[config.mk]
export PLATFORM = ihp-sg13g2
export DESIGN_NAME = hazard_ctrl
export DESIGN_NICKNAME = d
export VERILOG_FILES = /design/src/rtl/hazard_ctrl.sv
export SDC_FILE = /design/constraint.sdc
export NUM_CORES = 1
export LEC_CHECK = 0
export BUFFER_PORTS_ARGS = -buffer_cell sg13g2_buf_2
export CORE_MARGIN = 25
export CORE_UTILIZATION = 42
export CTS_CLUSTER_SIZE = 5
export DETAILED_ROUTE_END_ITERATION = 8
export PLACE_DENSITY = 0.68
export SYNTH_ARGS = -nofsm -noshare
export SYNTH_HDL_FRONTEND = slang
export SYNTH_SLANG_ARGS = --single-unit
[constraint.sdc]
create_clock -name clk -period 3.4 [get_ports clk]
set_input_delay 0.34 -clock clk [delete_from_list [all_inputs] [get_ports clk]]
set_output_delay 0.34 -clock clk [all_outputs]
set_load 0.03 [all_outputs]
[src/rtl/hazard_ctrl.sv]
// Pipeline hazard controller: load-use stalls, taken-branch flushes and
// multi-cycle multiply stalls, with a saturating stall-cycle counter.
//
// state    | meaning
// ---------+------------------------------------------------------------
// RUN      | normal issue; load-use, branch and multiply start detected
// FLUSH    | second squash cycle after a taken branch
// MUL_WAIT | front end frozen while the multiplier finishes
module hazard_ctrl #(
  parameter int unsigned MUL_CYCLES = 4
) (
  input  logic        clk,
  input  logic        rst_n,
  input  logic        ID_EX_MemRead,
  input  logic [4:0]  ID_EX_Rt,
  input  logic [4:0]  IF_ID_Rs,
  input  logic [4:0]  IF_ID_Rt,
  input  logic        Branch_Taken,
  input  logic        Mul_Start,
  output logic        PCWrite,
  output logic        IF_ID_Write,
  output logic        IF_ID_Flush,
  output logic        ID_EX_Bubble,
  output logic        Busy,
  output logic [15:0] Stall_Count
);

  typedef enum logic [1:0] {
    RUN      = 2'd0,
    FLUSH    = 2'd1,
    MUL_WAIT = 2'd2
  } state_t;

  // The RUN cycle that starts a multiply is the first stall cycle.
  localparam logic [3:0] CNT_LOAD = 4'(MUL_CYCLES - 2);

  state_t     state, state_nxt;
  logic [3:0] cnt, cnt_nxt;
  logic       br_pend, br_pend_nxt;
  logic       lu;

  assign lu = ID_EX_MemRead && (ID_EX_Rt != 5'd0) &&
              ((ID_EX_Rt == IF_ID_Rs) || (ID_EX_Rt == IF_ID_Rt));

  always_ff @(posedge clk or negedge rst_n) begin
    if (!rst_n) begin
      state   <= RUN;
      cnt     <= 4'd0;
      br_pend <= 1'b0;
    end else begin
      state   <= state_nxt;
      cnt     <= cnt_nxt;
      br_pend <= br_pend_nxt;
    end
  end

  always_comb begin
    state_nxt    = state;
    cnt_nxt      = cnt;
    br_pend_nxt  = br_pend;
    PCWrite      = 1'b1;
    IF_ID_Write  = 1'b1;
    IF_ID_Flush  = 1'b0;
    ID_EX_Bubble = 1'b0;
    Busy         = 1'b0;
    case (state)
      RUN: begin
        if (Branch_Taken) begin
          IF_ID_Flush  = 1'b1;
          ID_EX_Bubble = 1'b1;
          state_nxt    = FLUSH;
        end else if (Mul_Start) begin
          PCWrite      = 1'b0;
          IF_ID_Write  = 1'b0;
          ID_EX_Bubble = 1'b1;
          cnt_nxt      = CNT_LOAD;
          state_nxt    = MUL_WAIT;
        end else if (lu) begin
          PCWrite      = 1'b0;
          IF_ID_Write  = 1'b0;
          ID_EX_Bubble = 1'b1;
        end
      end
      FLUSH: begin
        IF_ID_Flush  = 1'b1;
        ID_EX_Bubble = 1'b1;
        state_nxt    = RUN;
      end
      MUL_WAIT: begin
        PCWrite      = 1'b0;
        IF_ID_Write  = 1'b0;
        ID_EX_Bubble = 1'b1;
        Busy         = 1'b1;
        // A branch seen on the exit cycle itself is honoured like a pending one.
        if (cnt == 4'd0) begin
          state_nxt   = (br_pend || Branch_Taken) ? FLUSH : RUN;
          br_pend_nxt = 1'b0;
        end else begin
          cnt_nxt     = cnt - 4'd1;
          br_pend_nxt = br_pend || Branch_Taken;
        end
      end
      default: begin
        state_nxt   = RUN;
        cnt_nxt     = 4'd0;
        br_pend_nxt = 1'b0;
      end
    endcase
    if (!rst_n) begin
      PCWrite      = 1'b0;
      IF_ID_Write  = 1'b0;
      IF_ID_Flush  = 1'b1;
      ID_EX_Bubble = 1'b1;
      Busy         = 1'b0;
    end
  end

  always_ff @(posedge clk or negedge rst_n) begin
    if (!rst_n) begin
      Stall_Count <= 16'd0;
    end else if (!PCWrite && (Stall_Count != 16'hFFFF)) begin
      Stall_Count <= Stall_Count + 16'd1;
    end
  end

endmodule

# Word level (Yosys, flattened, before mapping)
# Index checks and enable logic that the tools add are counted.
# totals
register_bits	23
input_bits	20
word_cells	56
output_inout_bits	21
# op_classes
bitwise_logic	1
muxes	26
eq_ne	10
add_sub_neg	2
reduce_logical	13
# op_table
cell	n
$add A16 B1 Y16 const B	1
$ne A16 B16 Y1 const B	1
$mux W1	14
$mux W4	3
$pmux W4 S3	1
$eq A5 B5 Y1	2
$ne A2 B2 Y1 const B	4
$pmux W1 S2	4
$mux W2	3
$reduce_bool A5 Y1	1
$logic_not A4 Y1	1
$pmux W2 S2	1
$reduce_and A4 Y1	1
$reduce_or A2 Y1	2
$sub A4 B1 Y4 const B	1
$logic_and A1 B1 Y1	3
$ne A3 B3 Y1 const B	1
$eq A2 B1 Y1 const B	1
$eq A2 B2 Y1 const B	1
$logic_not A2 Y1	1
$logic_or A1 B1 Y1	2
$reduce_and A2 Y1	1
$logic_not A1 Y1	1
$not A1 Y1	1

# Depth between registers and ports, before layout
# Gate-level depths: netlist (run 1).
# depth
ltp_word	10
ltp_mapped	8
depth_no_buf	6

# Worst setup path before layout (run 1)
# Ideal clock, no wire load.
# synth_path
kind	in2out
from	input ID_EX_Rt[4]
to	output PCWrite
path_buffers	1
required_time_ns	3.060
cell_stages	6
slack_ns	1.909
arrival_ns	1.151
path_cell_list	or4_1 o21ai_1 o21ai_1 nand2b_1 and2_1 buf_1
# synth_between
elab_chain_len	8
elab_cells_between_ends	11
classes_between	eq/ne: 2; mux: 5; reduce/logical: 4
# synth_lines
element	line	source
from (decl)	15	input logic [4:0] ID_EX_Rt,
$eq A5 B5 Y1 or $reduce_bool A5 Y1 (tied branches)	43, 42	
$logic_or A1 B1 Y1 or $logic_and A1 B1 Y1 (tied branches)	43, 42	
$logic_and A1 B1 Y1 (*)	42	assign lu = ID_EX_MemRead && (ID_EX_Rt != 5'd0) &&
$mux W1 (*) (3 in series)	n/a	
$pmux W1 S2 (*)	n/a	
$mux W1 (*)	n/a	
to (decl)	20	output logic PCWrite,
# Mark *: on every way between the ends. The rest lies on a longest branch, timed or not.

# Worst setup path after layout (run 1)
# layout_path
from	register Stall_Count[1]
to	register Stall_Count[9]
# layout_between
elab_chain_len	2
elab_cells_between_ends	3
classes_between	add/sub: 1; eq/ne: 1; reduce/logical: 1
# layout_lines
element	line	source
from (decl)	25	output logic [15:0] Stall_Count
from (signal assigned)	122	Stall_Count <= Stall_Count + 16'd1;
parallel branches: the longest is 2 deep, another holds $add A16 B1 Y16	n/a	
# Several ways; the timed one is not identified.
# A chain may end at the register's enable or synchronous reset.

==> results of run 1 <==
## final timing paths
path	startpoint	end	slack, ns	cells past startpoint
setup / recovery	Stall_Count[1]	Stall_Count[9]	1.75	7
hold / removal	Stall_Count[10]	Stall_Count[10]	0.29	1
setup reg to reg	Stall_Count[1]	Stall_Count[9]	1.75	7
hold reg to reg	Stall_Count[10]	Stall_Count[10]	0.29	1
max in group asynchronous	rst_n	cnt[3]	2.58	3
min in group asynchronous	rst_n	Stall_Count[1]	0.36	1
## state kept, by name, summed over array words and instances (netlist names)
register / count
state: 2
cnt: 4
Stall_Count: 16
br_pend: 1
## routing by layer
metal | GRT usage, % | share of wire, % | vias up
Metal1 | - | - | 627
Metal2 | 12.25 | 61 | 547
Metal3 | 6.471 | 38 | 16
Metal4 | 0 | 1.9 | 0
Metal5 | 0 | 0 | -
## per-stage QoR
stage          worst slack, ns  std cells  cell area [um^2]  total power [mW]
4_1_cts                  1.761        198              2903             1.093
3_5_place_dp             1.765        192              2825            0.9752
5_1_grt                  1.627        198              2903             1.148
2_1_floorplan            1.909        149              2535            0.8500
6_report                 1.754        198              2903             1.084
3_3_place_gp             1.809        192              2825            0.9661
## worst max-delay path: cells and delay by family (launching register included)
family | cells | cell delay (ns)
buf+inv | 1 | 0.21
compound gates | 2 | 0.30
simple gates | 3 | 0.67
flops | 1 | 0.24
xor+xnor | 1 | 0.11
## power groups by stage
stage                     Combinational (mW)  Clock (mW)  Sequential, mW
after floorplan                        0.206           0           0.644
after detailed placement               0.384           0           0.591
after global routing                   0.417       0.130           0.601
after global placement                 0.382           0           0.584
final                                  0.382       0.115           0.588
after CTS                              0.387       0.119           0.587
## cell usage in the layout, fill, tap and decap left out, types with 2 or more instances in the layout
master,n
buf_2,40
dfrbpq_1,23
xor2_1,23
a21oi_1,15
nand2_1,12
nor2_1,10
buf_1,9
a21oi_2,8
inv_1,7
o21ai_1,7
nand3_1,6
nor3_1,5
buf_4,5
nand2b_1,4
nand4_1,4
and2_1,3
a22oi_1,2
or4_1,2
nor2b_1,2
## final cells by class
type	instances	area share, %
Clock buffer	5	2.500
Clock inverter	1	0.1875
Inverter	6	1.125
Timing Repair Buffer	49	14.75
Multi-Input combinational cell	114	42.62
Sequential cell	23	38.81
## logic make-up (layout without fill, tap and decap cells)
kind of cell	Yosys count	in the layout	share of synthesized area, %
and+or+nand+nor	56	56	20.69
AOI/OAI and AO/OA	34	34	14.39
xor gates and xnor gates	24	24	13.74
DFF	23	23	44.45
buffers and inverters	12	61	6.729
==> results.py, run 1 <==
metrics = {
    "clock_tree": {
        "worstSkewPairLatency_ns": 0.20,
        "clock_path_buffers": 2,
        "cts-root-buf": "buf_4",
        "cts_tree": "built",
        "cts.sinks": 23,
        "cts.hold.buffers_added": 0,
        "cts.clk_slew.worst_paths_ns": 0.05,
        "cts_resized": 0,
        "numCtsBuffers": 5,
        "cts.htree.levels": 2,
        "cts_setup_buffers": 0,
    },
    "setup_path": {
        "cpMaxStageDelayCell": "dfrbpq_1",
        "crit_chain": "and4_2, nand4_1, nor4_2, a21o_2, buf_1, a21oi_1, xor2_1",
        "worst_ep_required_time_ns": 3.47,
        "end_kind": "flip-flop",
        "crit_type": "reg2reg",
        "cp_data_arrival_time_ns": 1.72,
        "critPathLaunchType": "flip-flop",
        "cp_max_fo": 8,
        "max_stage_delay_ns": 0.24,
    },
    "pwr": {
        "power_density_nw_per_um2": 373.5,
        "pwr-share-seq_pct": 54.2,
        "switching_share_pct": 34.19,
        "clock_power_share_pct": 10.6,
        "leakage_nw": 194.1,
        "combPwrFrac_pct": 35.2,
        "ir_worst_vdd_uv": 2249,
        "switching_power_mw": 0.3708,
        "p_int_mw": 0.7133,
    },
    "sta": {
        "final_max_slew_viol_count": 0,
        "period_minus_slack_ns": 1.646,
        "slew_headroom_pct": 86.72,
        "clock.fmax_mhz": 607.5,
        "drv_fanout": 0,
        "whs_ns": 0.2902,
        "setup_tns_ns": 0,
        "hold_viol": 0,
        "period_share_pct": 48.41,
        "skew_ns": 0.005844,
        "setup_viol": 0,
        "worst_pin_slew_ns": 0.3330,
        "rsz0062_at_grt": "false",
    },
    "flow_run": {
        "drv_cap": 0,
    },
    "synthesis": {
        "synth-main-ff-cell": "dfrbpq_1",
        "yosys.area.top_type": "dfrbpq_1",
        "syn_avg_cell_area_um2": 17.01,
        "seq_area_frac_synth_pct": 44.45,
        "netlist_area_um2": 2535,
        "synthTopCellsByArea": "dfrbpq_1 (44%), xor2_1 (13%), a21oi_1 (5.4%)",
        "synth_commonest_cells": "dfrbpq_1 (23), xor2_1 (23), a21oi_1 (15)",
        "yosysUniqueCellTypes": 31,
        "yosysWarnings": 1,
        "yosys_register_bits": 23,
        "yosysTopAreaCellShare_pct": 44.45,
        "syn-num-nets": 169,
        "synthCells": 149,
    },
    "detailed_routing": {
        "wl_metal3_um": 1886,
        "metal2_length_um": 3038,
        "drt_iter0_markers": 31,
        "drt_wl_total_um": 5017,
        "ant_nets": 0,
        "wl_per_cell_um": 25.34,
        "dr_total_vias": 1190,
        "dr_wl_metal4_um": 93,
        "drc": 0,
        "drt_first_pass_iters": 4,
        "viasPerCell": 6.010,
    },
    "finish": {
        "fillers": 347,
        "final_nets": 219,
        "multiInputGateArea_um2": 1237,
        "seq_area_um2": 1127,
        "diodes": 0,
        "drive_above_1_share_pct": 29.29,
        "syn_to_final_growth_pct": 14.53,
        "fin_util_pct": 50.00,
    },
    "die": {
        "ioPinCount": 41,
        "tapCellCount": 0,
        "fp.coreArea_um2": 5806,
        "num_rows": 20,
        "dieArea_um2": 16300,
        "die_h_um": 127.7,
        "initial_core_util_pct": 43.66,
        "die_w_um": 127.7,
    },
    "grt": {
        "grt_pass1_vias": 1220,
        "antenna_found_initial": 0,
        "overflow": 0,
        "grt_first_pass_wirelength_um": 7948,
        "grt_max_degree": 9,
        "grt_usage_pct": 4.506,
    },
    "placement": {
        "hpwl_um": 4104,
        "globalplace.congestion": 0.4863,
        "io_buffers": 40,
    },
    "outcome": {
        "status": "complete, no violations",
    },
    "min_path": {
        "hp-class": "reg2reg",
    },
}
No activity file was read; power rests on OpenSTA's default activity.
==> inputs of run 2 (changes only) <==
- ABC_AREA: unset -> 1
- PLACE_DENSITY: 0.68 -> 0.7
- clock period: 3.4 -> 1.5 ns (I/O delays scaled with it)
==> run 2 against run 1 <==
Routed wire length grew 4.1%; worst hold slack got worse by 0.14 ns; first-iteration DRC count grew 140%; largest cell class unchanged.
==> results.py, run 2 <==
metrics = {
    "die": {
        "fp.coreArea_um2": 5879,
        "die_h_um": 128.3,
        "ioPinCount": 41,
        "die_w_um": 128.3,
        "initial_core_util_pct": 43.80,
        "dieArea_um2": 16460,
        "tapCellCount": 0,
        "num_rows": 20,
    },
    "grt": {
        "grt_max_degree": 9,
        "antenna_found_initial": 0,
        "grt_pass1_vias": 1337,
        "grt_first_pass_wirelength_um": 7963,
        "overflow": 0,
        "grt_usage_pct": 4.316,
    },
    "synthesis": {
        "synth-main-ff-cell": "dfrbpq_1",
        "yosys_register_bits": 23,
        "yosys.area.top_type": "dfrbpq_1",
        "yosysUniqueCellTypes": 22,
        "synthTopCellsByArea": "dfrbpq_1 (44%), nand2_1 (11%), nand3_1 (6.7%)",
        "netlist_area_um2": 2575,
        "yosysWarnings": 1,
        "yosysMostFrequentCell": "nand2_1",
        "synth_commonest_cells": "nand2_1 (40), dfrbpq_1 (23), inv_1 (20)",
        "yosysTopAreaCellShare_pct": 43.76,
        "synthCells": 185,
        "seq_area_frac_synth_pct": 43.76,
        "syn_avg_cell_area_um2": 13.92,
        "syn-num-nets": 205,
    },
    "sta": {
        "clock.fmax_mhz": 685.6,
        "skew_ns": 0.003086,
        "worst_pin_slew_ns": 0.2331,
        "setup_viol": 0,
        "hold_viol": 0,
        "period_minus_slack_ns": 1.459,
        "drv_fanout": 0,
        "slew_headroom_pct": 90.70,
        "period_share_pct": 97.24,
        "final_max_slew_viol_count": 0,
        "rsz0062_at_grt": "true",
    },
    "pwr": {
        "leakage_nw": 179.5,
        "ir_worst_vdd_uv": 6754,
        "power_density_nw_per_um2": 637.6,
    },
    "clock_tree": {
        "cts.htree.levels": 2,
        "clock_path_buffers": 2,
        "cts-root-buf": "buf_4",
        "cts_tree": "built",
        "cts.sinks": 23,
        "cts.clk_slew.worst_paths_ns": 0.05,
        "cts.hold.buffers_added": 0,
        "numCtsBuffers": 5,
        "worstSkewPairLatency_ns": 0.19,
    },
    "detailed_routing": {
        "drt_first_pass_iters": 4,
        "wl_per_cell_um": 20.41,
        "ant_nets": 0,
        "drc": 0,
        "drt_iter0_markers": 75,
        "dr_total_vias": 1359,
        "drt_wl_total_um": 5225,
        "viasPerCell": 5.309,
    },
    "finish": {
        "top_register": "Stall_Count",
        "syn_to_final_growth_pct": 25.30,
        "drive_above_1_share_pct": 25.39,
        "largest_reg_flops": 16,
        "multiInputGateArea_um2": 1290,
        "final_nets": 275,
        "diodes": 0,
        "seq_area_um2": 1134,
        "fillers": 353,
        "final_common_cell": "buf_2",
        "top_regs": "Stall_Count: 16 flops, cnt: 4 flops, state: 2 flops",
        "most-common-layout-cells": "buf_2 (42), nand2_1 (38), buf_1 (25), inv_1 (21)",
        "fin_cells": 256,
        "fin_util_pct": 54.88,
    },
    "setup_path": {
        "crit_type": "reg2reg",
        "end_kind": "flip-flop",
        "cp_max_fo": 8,
        "cp_data_arrival_time_ns": 1.53,
        "worst_ep_required_time_ns": 1.57,
        "critPathLaunchType": "flip-flop",
    },
    "flow_run": {
        "drv_cap": 0,
    },
    "placement": {
        "io_buffers": 40,
        "globalplace.congestion": 0.5056,
        "hpwl_um": 4129,
        "dp_cells": 237,
    },
    "min_path": {
        "hp-class": "in2reg",
    },
    "outcome": {
        "status": "complete, no violations",
    },
}
-- run 2: cell count changes after synthesis, sizes merged, moves of 6 or more --
| cell | before | now |
|---|---|---|
| nand2 | 13 | 44 |
| xor2 | 23 | 5 |
| a21oi | 23 | 8 |
| inv | 6 | 20 |
| nand3 | 6 | 19 |
| xnor2 | 1 | 11 |
| nor2b | 2 | 8 |
-- run 2: what timing repair did --
item | 4_1_cts | 5_1_grt
pin swaps | 3 | 2
setup endpoints to repair | 8 | 16
gates resized for setup | 2 | 5
setup buffers | 4 | 8
-- run 2: cells by family after synthesis --
group           share of synthesized area [%]
compound gates                          7.116
xor+xnor                                9.021
buf+inv                                 6.836
flops                                   43.76
simple gates                            33.26
-- run 2: worst paths after layout --
kind                                 from  cells after the start              to  slack, ns
max                        Stall_Count[1]                     12  Stall_Count[3]       0.04
min                          Branch_Taken                      3        state[0]       0.15
max reg2reg                Stall_Count[1]                     12  Stall_Count[3]       0.04
min reg2reg                        cnt[3]                      2          cnt[3]       0.27
max in group asynchronous           rst_n                      3  Stall_Count[5]       0.86
min in group asynchronous           rst_n                      1        state[1]       0.19
-- run 2: area by class of cell --
type / instances / share of cell area, %
clock buffers: 7 / 2.700
clock inverters: 1 / 0.1687
inverters: 20 / 3.375
multi-input cells: 137 / 39.99
flip-flops and latches: 23 / 35.15
repair buffers: 68 / 18.62
-- run 2: where the power goes --
group	internal, mW	switching (mW)
Clock	0.140	0.136
Sequential	1.03	0.0640
Combinational	0.271	0.417
Total	1.44	0.617
-- run 2: routing by layer --
layer / track usage [%] / up-vias / wire length (um)
Metal1: - / 752 / -
Metal2: 11.18 / 588 / 2945
Metal3: 6.602 / 19 / 2199
Metal4: 0 / 0 / 80
Metal5: 0 / - / 0
-- run 2: critical path: stages, from the launching register on --
cell and delay, ns:
dfrbpq_2 0.20, nand2_2 0.07, nor3_2 0.09, nand4_1 0.15, nor3_2 0.11, nand3_1 0.13, nor3_2 0.13, nand3_1 0.11
buf_4 0.11, nand2_2 0.05, buf_8 0.09, nand2_1 0.05, nand2_1 0.05
-- run 2: through the flow --
stage	worst slack, ns	hold WS [ns]	cell area [um^2]	power (mW)	setup TNS (ns)
after CTS	0.02220	0.1441	3148	2.043	0
final	0.04141	0.1485	3226	2.057	0
after global placement	0.06416	0.2587	3017	1.751	0
after floorplan	-0.2323	0.2465	2582	1.554	-2.987
after detailed placement	-0.02329	0.2575	3017	1.761	-0.06700
after global routing	-0.1339	0.1635	3226	2.177	-1.809
==> inputs of run 3 (changes only) <==
- ABC_AREA: 1 -> 0
- MAX_ROUTING_LAYER: unset -> Metal4
- PLACE_DENSITY: 0.7 -> 0.71
==> run 3 against run 2 <==
Via count fell by 13%; clock skew barely moved; final cell count fell by 21%; final area fell by 8.2%; first-iteration DRC count rose by 47%; critical path depth fell by 5; non-clock buffer count fell by 16; core utilization fell by 3.9 points; sequential cell count did not move; register-to-register slack improved by 0.07 ns; fmax rose by 5.4%; highest routed layer unchanged.
==> results.py, run 3 (same netlist as run 1, synthesis figures left out) <==
metrics = {
    "clock_tree": {
        "cts.clk_slew.worst_paths_ns": 0.05,
        "cts-root-buf": "buf_4",
        "cts.sinks": 23,
        "worstSkewPairLatency_ns": 0.19,
        "numCtsBuffers": 5,
        "cts.htree.levels": 2,
        "cts_tree": "built",
        "clock_path_buffers": 2,
        "cts.hold.buffers_added": 0,
    },
    "pwr": {
        "power_density_nw_per_um2": 839.9,
        "pwr-share-seq_pct": 53.3,
        "totalPowerFinal_mw": 2.487,
        "clock_power_share_pct": 10.4,
        "switching_power_mw": 0.8410,
        "ir_worst_vdd_uv": 8546,
        "leakage_nw": 193.0,
        "combPwrFrac_pct": 36.3,
        "p_int_mw": 1.646,
        "switching_share_pct": 33.82,
    },
    "finish": {
        "fillers": 340,
        "diodes": 0,
        "largest_reg_flops": 16,
        "most-common-layout-cells": "buf_2 (42), dfrbpq_1 (23), xor2_1 (23), a21oi_1 (15), nand2_1 (12)",
        "drive_above_1_share_pct": 30.85,
        "final_common_cell": "buf_2",
        "syn_to_final_growth_pct": 16.82,
        "top_register": "Stall_Count",
        "top_regs": "Stall_Count: 16 flops, cnt: 4 flops, state: 2 flops",
        "final_nets": 222,
    },
    "setup_path": {
        "max_stage_delay_ns": 0.23,
        "critPathLaunchType": "flip-flop",
        "cp_max_fo": 7,
        "cp_data_arrival_time_ns": 1.46,
        "crit_chain": "and4_2, nand4_1, nor4_2, or4_1, buf_2, a21oi_2, xor2_1",
        "end_kind": "flip-flop",
        "worst_ep_required_time_ns": 1.58,
        "cpMaxStageDelayCell": "dfrbpq_1",
        "crit_type": "reg2reg",
    },
    "sta": {
        "clock.fmax_mhz": 722.5,
        "period_share_pct": 92.27,
        "final_max_slew_viol_count": 0,
        "hold_viol": 0,
        "worst_pin_slew_ns": 0.3473,
        "drv_fanout": 0,
        "setup_viol": 0,
        "slew_headroom_pct": 86.15,
        "period_minus_slack_ns": 1.384,
        "setup_tns_ns": 0,
        "rsz0062_at_grt": "false",
        "skew_ns": 0.003280,
    },
    "outcome": {
        "status": "complete, no violations",
    },
    "grt": {
        "overflow": 0,
        "antenna_found_initial": 0,
        "grt_max_degree": 9,
        "grt_first_pass_wirelength_um": 7876,
        "grt_pass1_vias": 1183,
        "grt_usage_pct": 6.218,
    },
    "detailed_routing": {
        "dr_total_vias": 1181,
        "wl_per_cell_um": 25.51,
        "drt_wl_total_um": 5127,
        "drc": 0,
        "drt_iter0_markers": 110,
        "ant_nets": 0,
        "drt_first_pass_iters": 4,
        "viasPerCell": 5.876,
    },
    "placement": {
        "io_buffers": 40,
        "globalplace.congestion": 0.6216,
        "hpwl_um": 4281,
    },
    "die": {
        "die_w_um": 127.7,
        "fp.coreArea_um2": 5806,
        "initial_core_util_pct": 43.66,
        "num_rows": 20,
        "tapCellCount": 0,
        "dieArea_um2": 16300,
        "ioPinCount": 41,
        "die_h_um": 127.7,
    },
    "flow_run": {
        "drv_cap": 0,
    },
    "min_path": {
        "hp-class": "in2reg",
    },
}
## run 3: cell types whose count changed in the layout (fill, tap and decap cells not counted), sizes merged, moves of 6 or more
cell,change
nand2,-31
buf,-18
xor2,+18
a21oi,+15
inv,-14
nand3,-13
xnor2,-10
nor2b,-6
## run 3: area by class of cell
class	instances	area, um^2	share of cell area, %
repair buffers	52	486.3	16.42
clock inverters	1	5.443	0.1838
clock buffers	5	72.58	2.451
inverters	6	32.66	1.103
multi-input cells	114	1237	41.79
flip-flops and latches	23	1127	38.05
## run 3: final timing paths
path,start,to,slack (ns),cells after the start
setup / recovery,Stall_Count[1],Stall_Count[12],0.12,7
min in group asynchronous,rst_n,Stall_Count[3],0.18,1
hold reg to reg,Stall_Count[13],Stall_Count[13],0.29,1
setup reg to reg,Stall_Count[1],Stall_Count[12],0.12,7
hold / removal,Branch_Taken,state[0],0.17,3
max in group asynchronous,rst_n,Stall_Count[8],0.87,3
## run 3: per-stage QoR
step                      setup WS (ns)  hold slack, ns  std cells  instance area [um^2]  utilization (%)
after floorplan                 0.02815          0.2470        149                  2535                -
after global placement           0.1433          0.2818        193                  2850            49.09
after detailed placement        0.03508          0.2794        193                  2850            49.09
after CTS                       0.02268          0.1569        199                  2928            50.44
after global routing            0.01487          0.1717        201                  2961            51.00
final                            0.1159          0.1668        201                  2961            51.00
## run 3: per-layer routing
layer	share of wire (%)	track usage, %	wire (um)
Metal4	0.86	0	44
Metal5	0	-	0
Metal3	39	6.160	1985
Metal2	60	12.51	3097
## run 3: what timing repair did
item,CTS,global route
gates resized for setup,0,1
setup buffers,0,2
endpoints found under the setup margin,0,14
## run 3: power groups by stage
stage | sequential, mW | clock, mW | combinational (mW)
global route | 1.36 | 0.285 | 0.982
CTS | 1.33 | 0.264 | 0.894
detailed placement | 1.34 | 0 | 0.892
floorplan | 1.46 | 0 | 0.467
finish | 1.33 | 0.258 | 0.903
global placement | 1.32 | 0 | 0.876
## run 3: critical path: cells and delay by family (launching register included)
kind	cells	cell delay, ns
buffers and inverters	1	0.15
AND/OR/NAND/NOR	4	0.69
AO/OA/AOI/OAI	1	0.09
XOR/XNOR	1	0.11
flip-flops	1	0.23
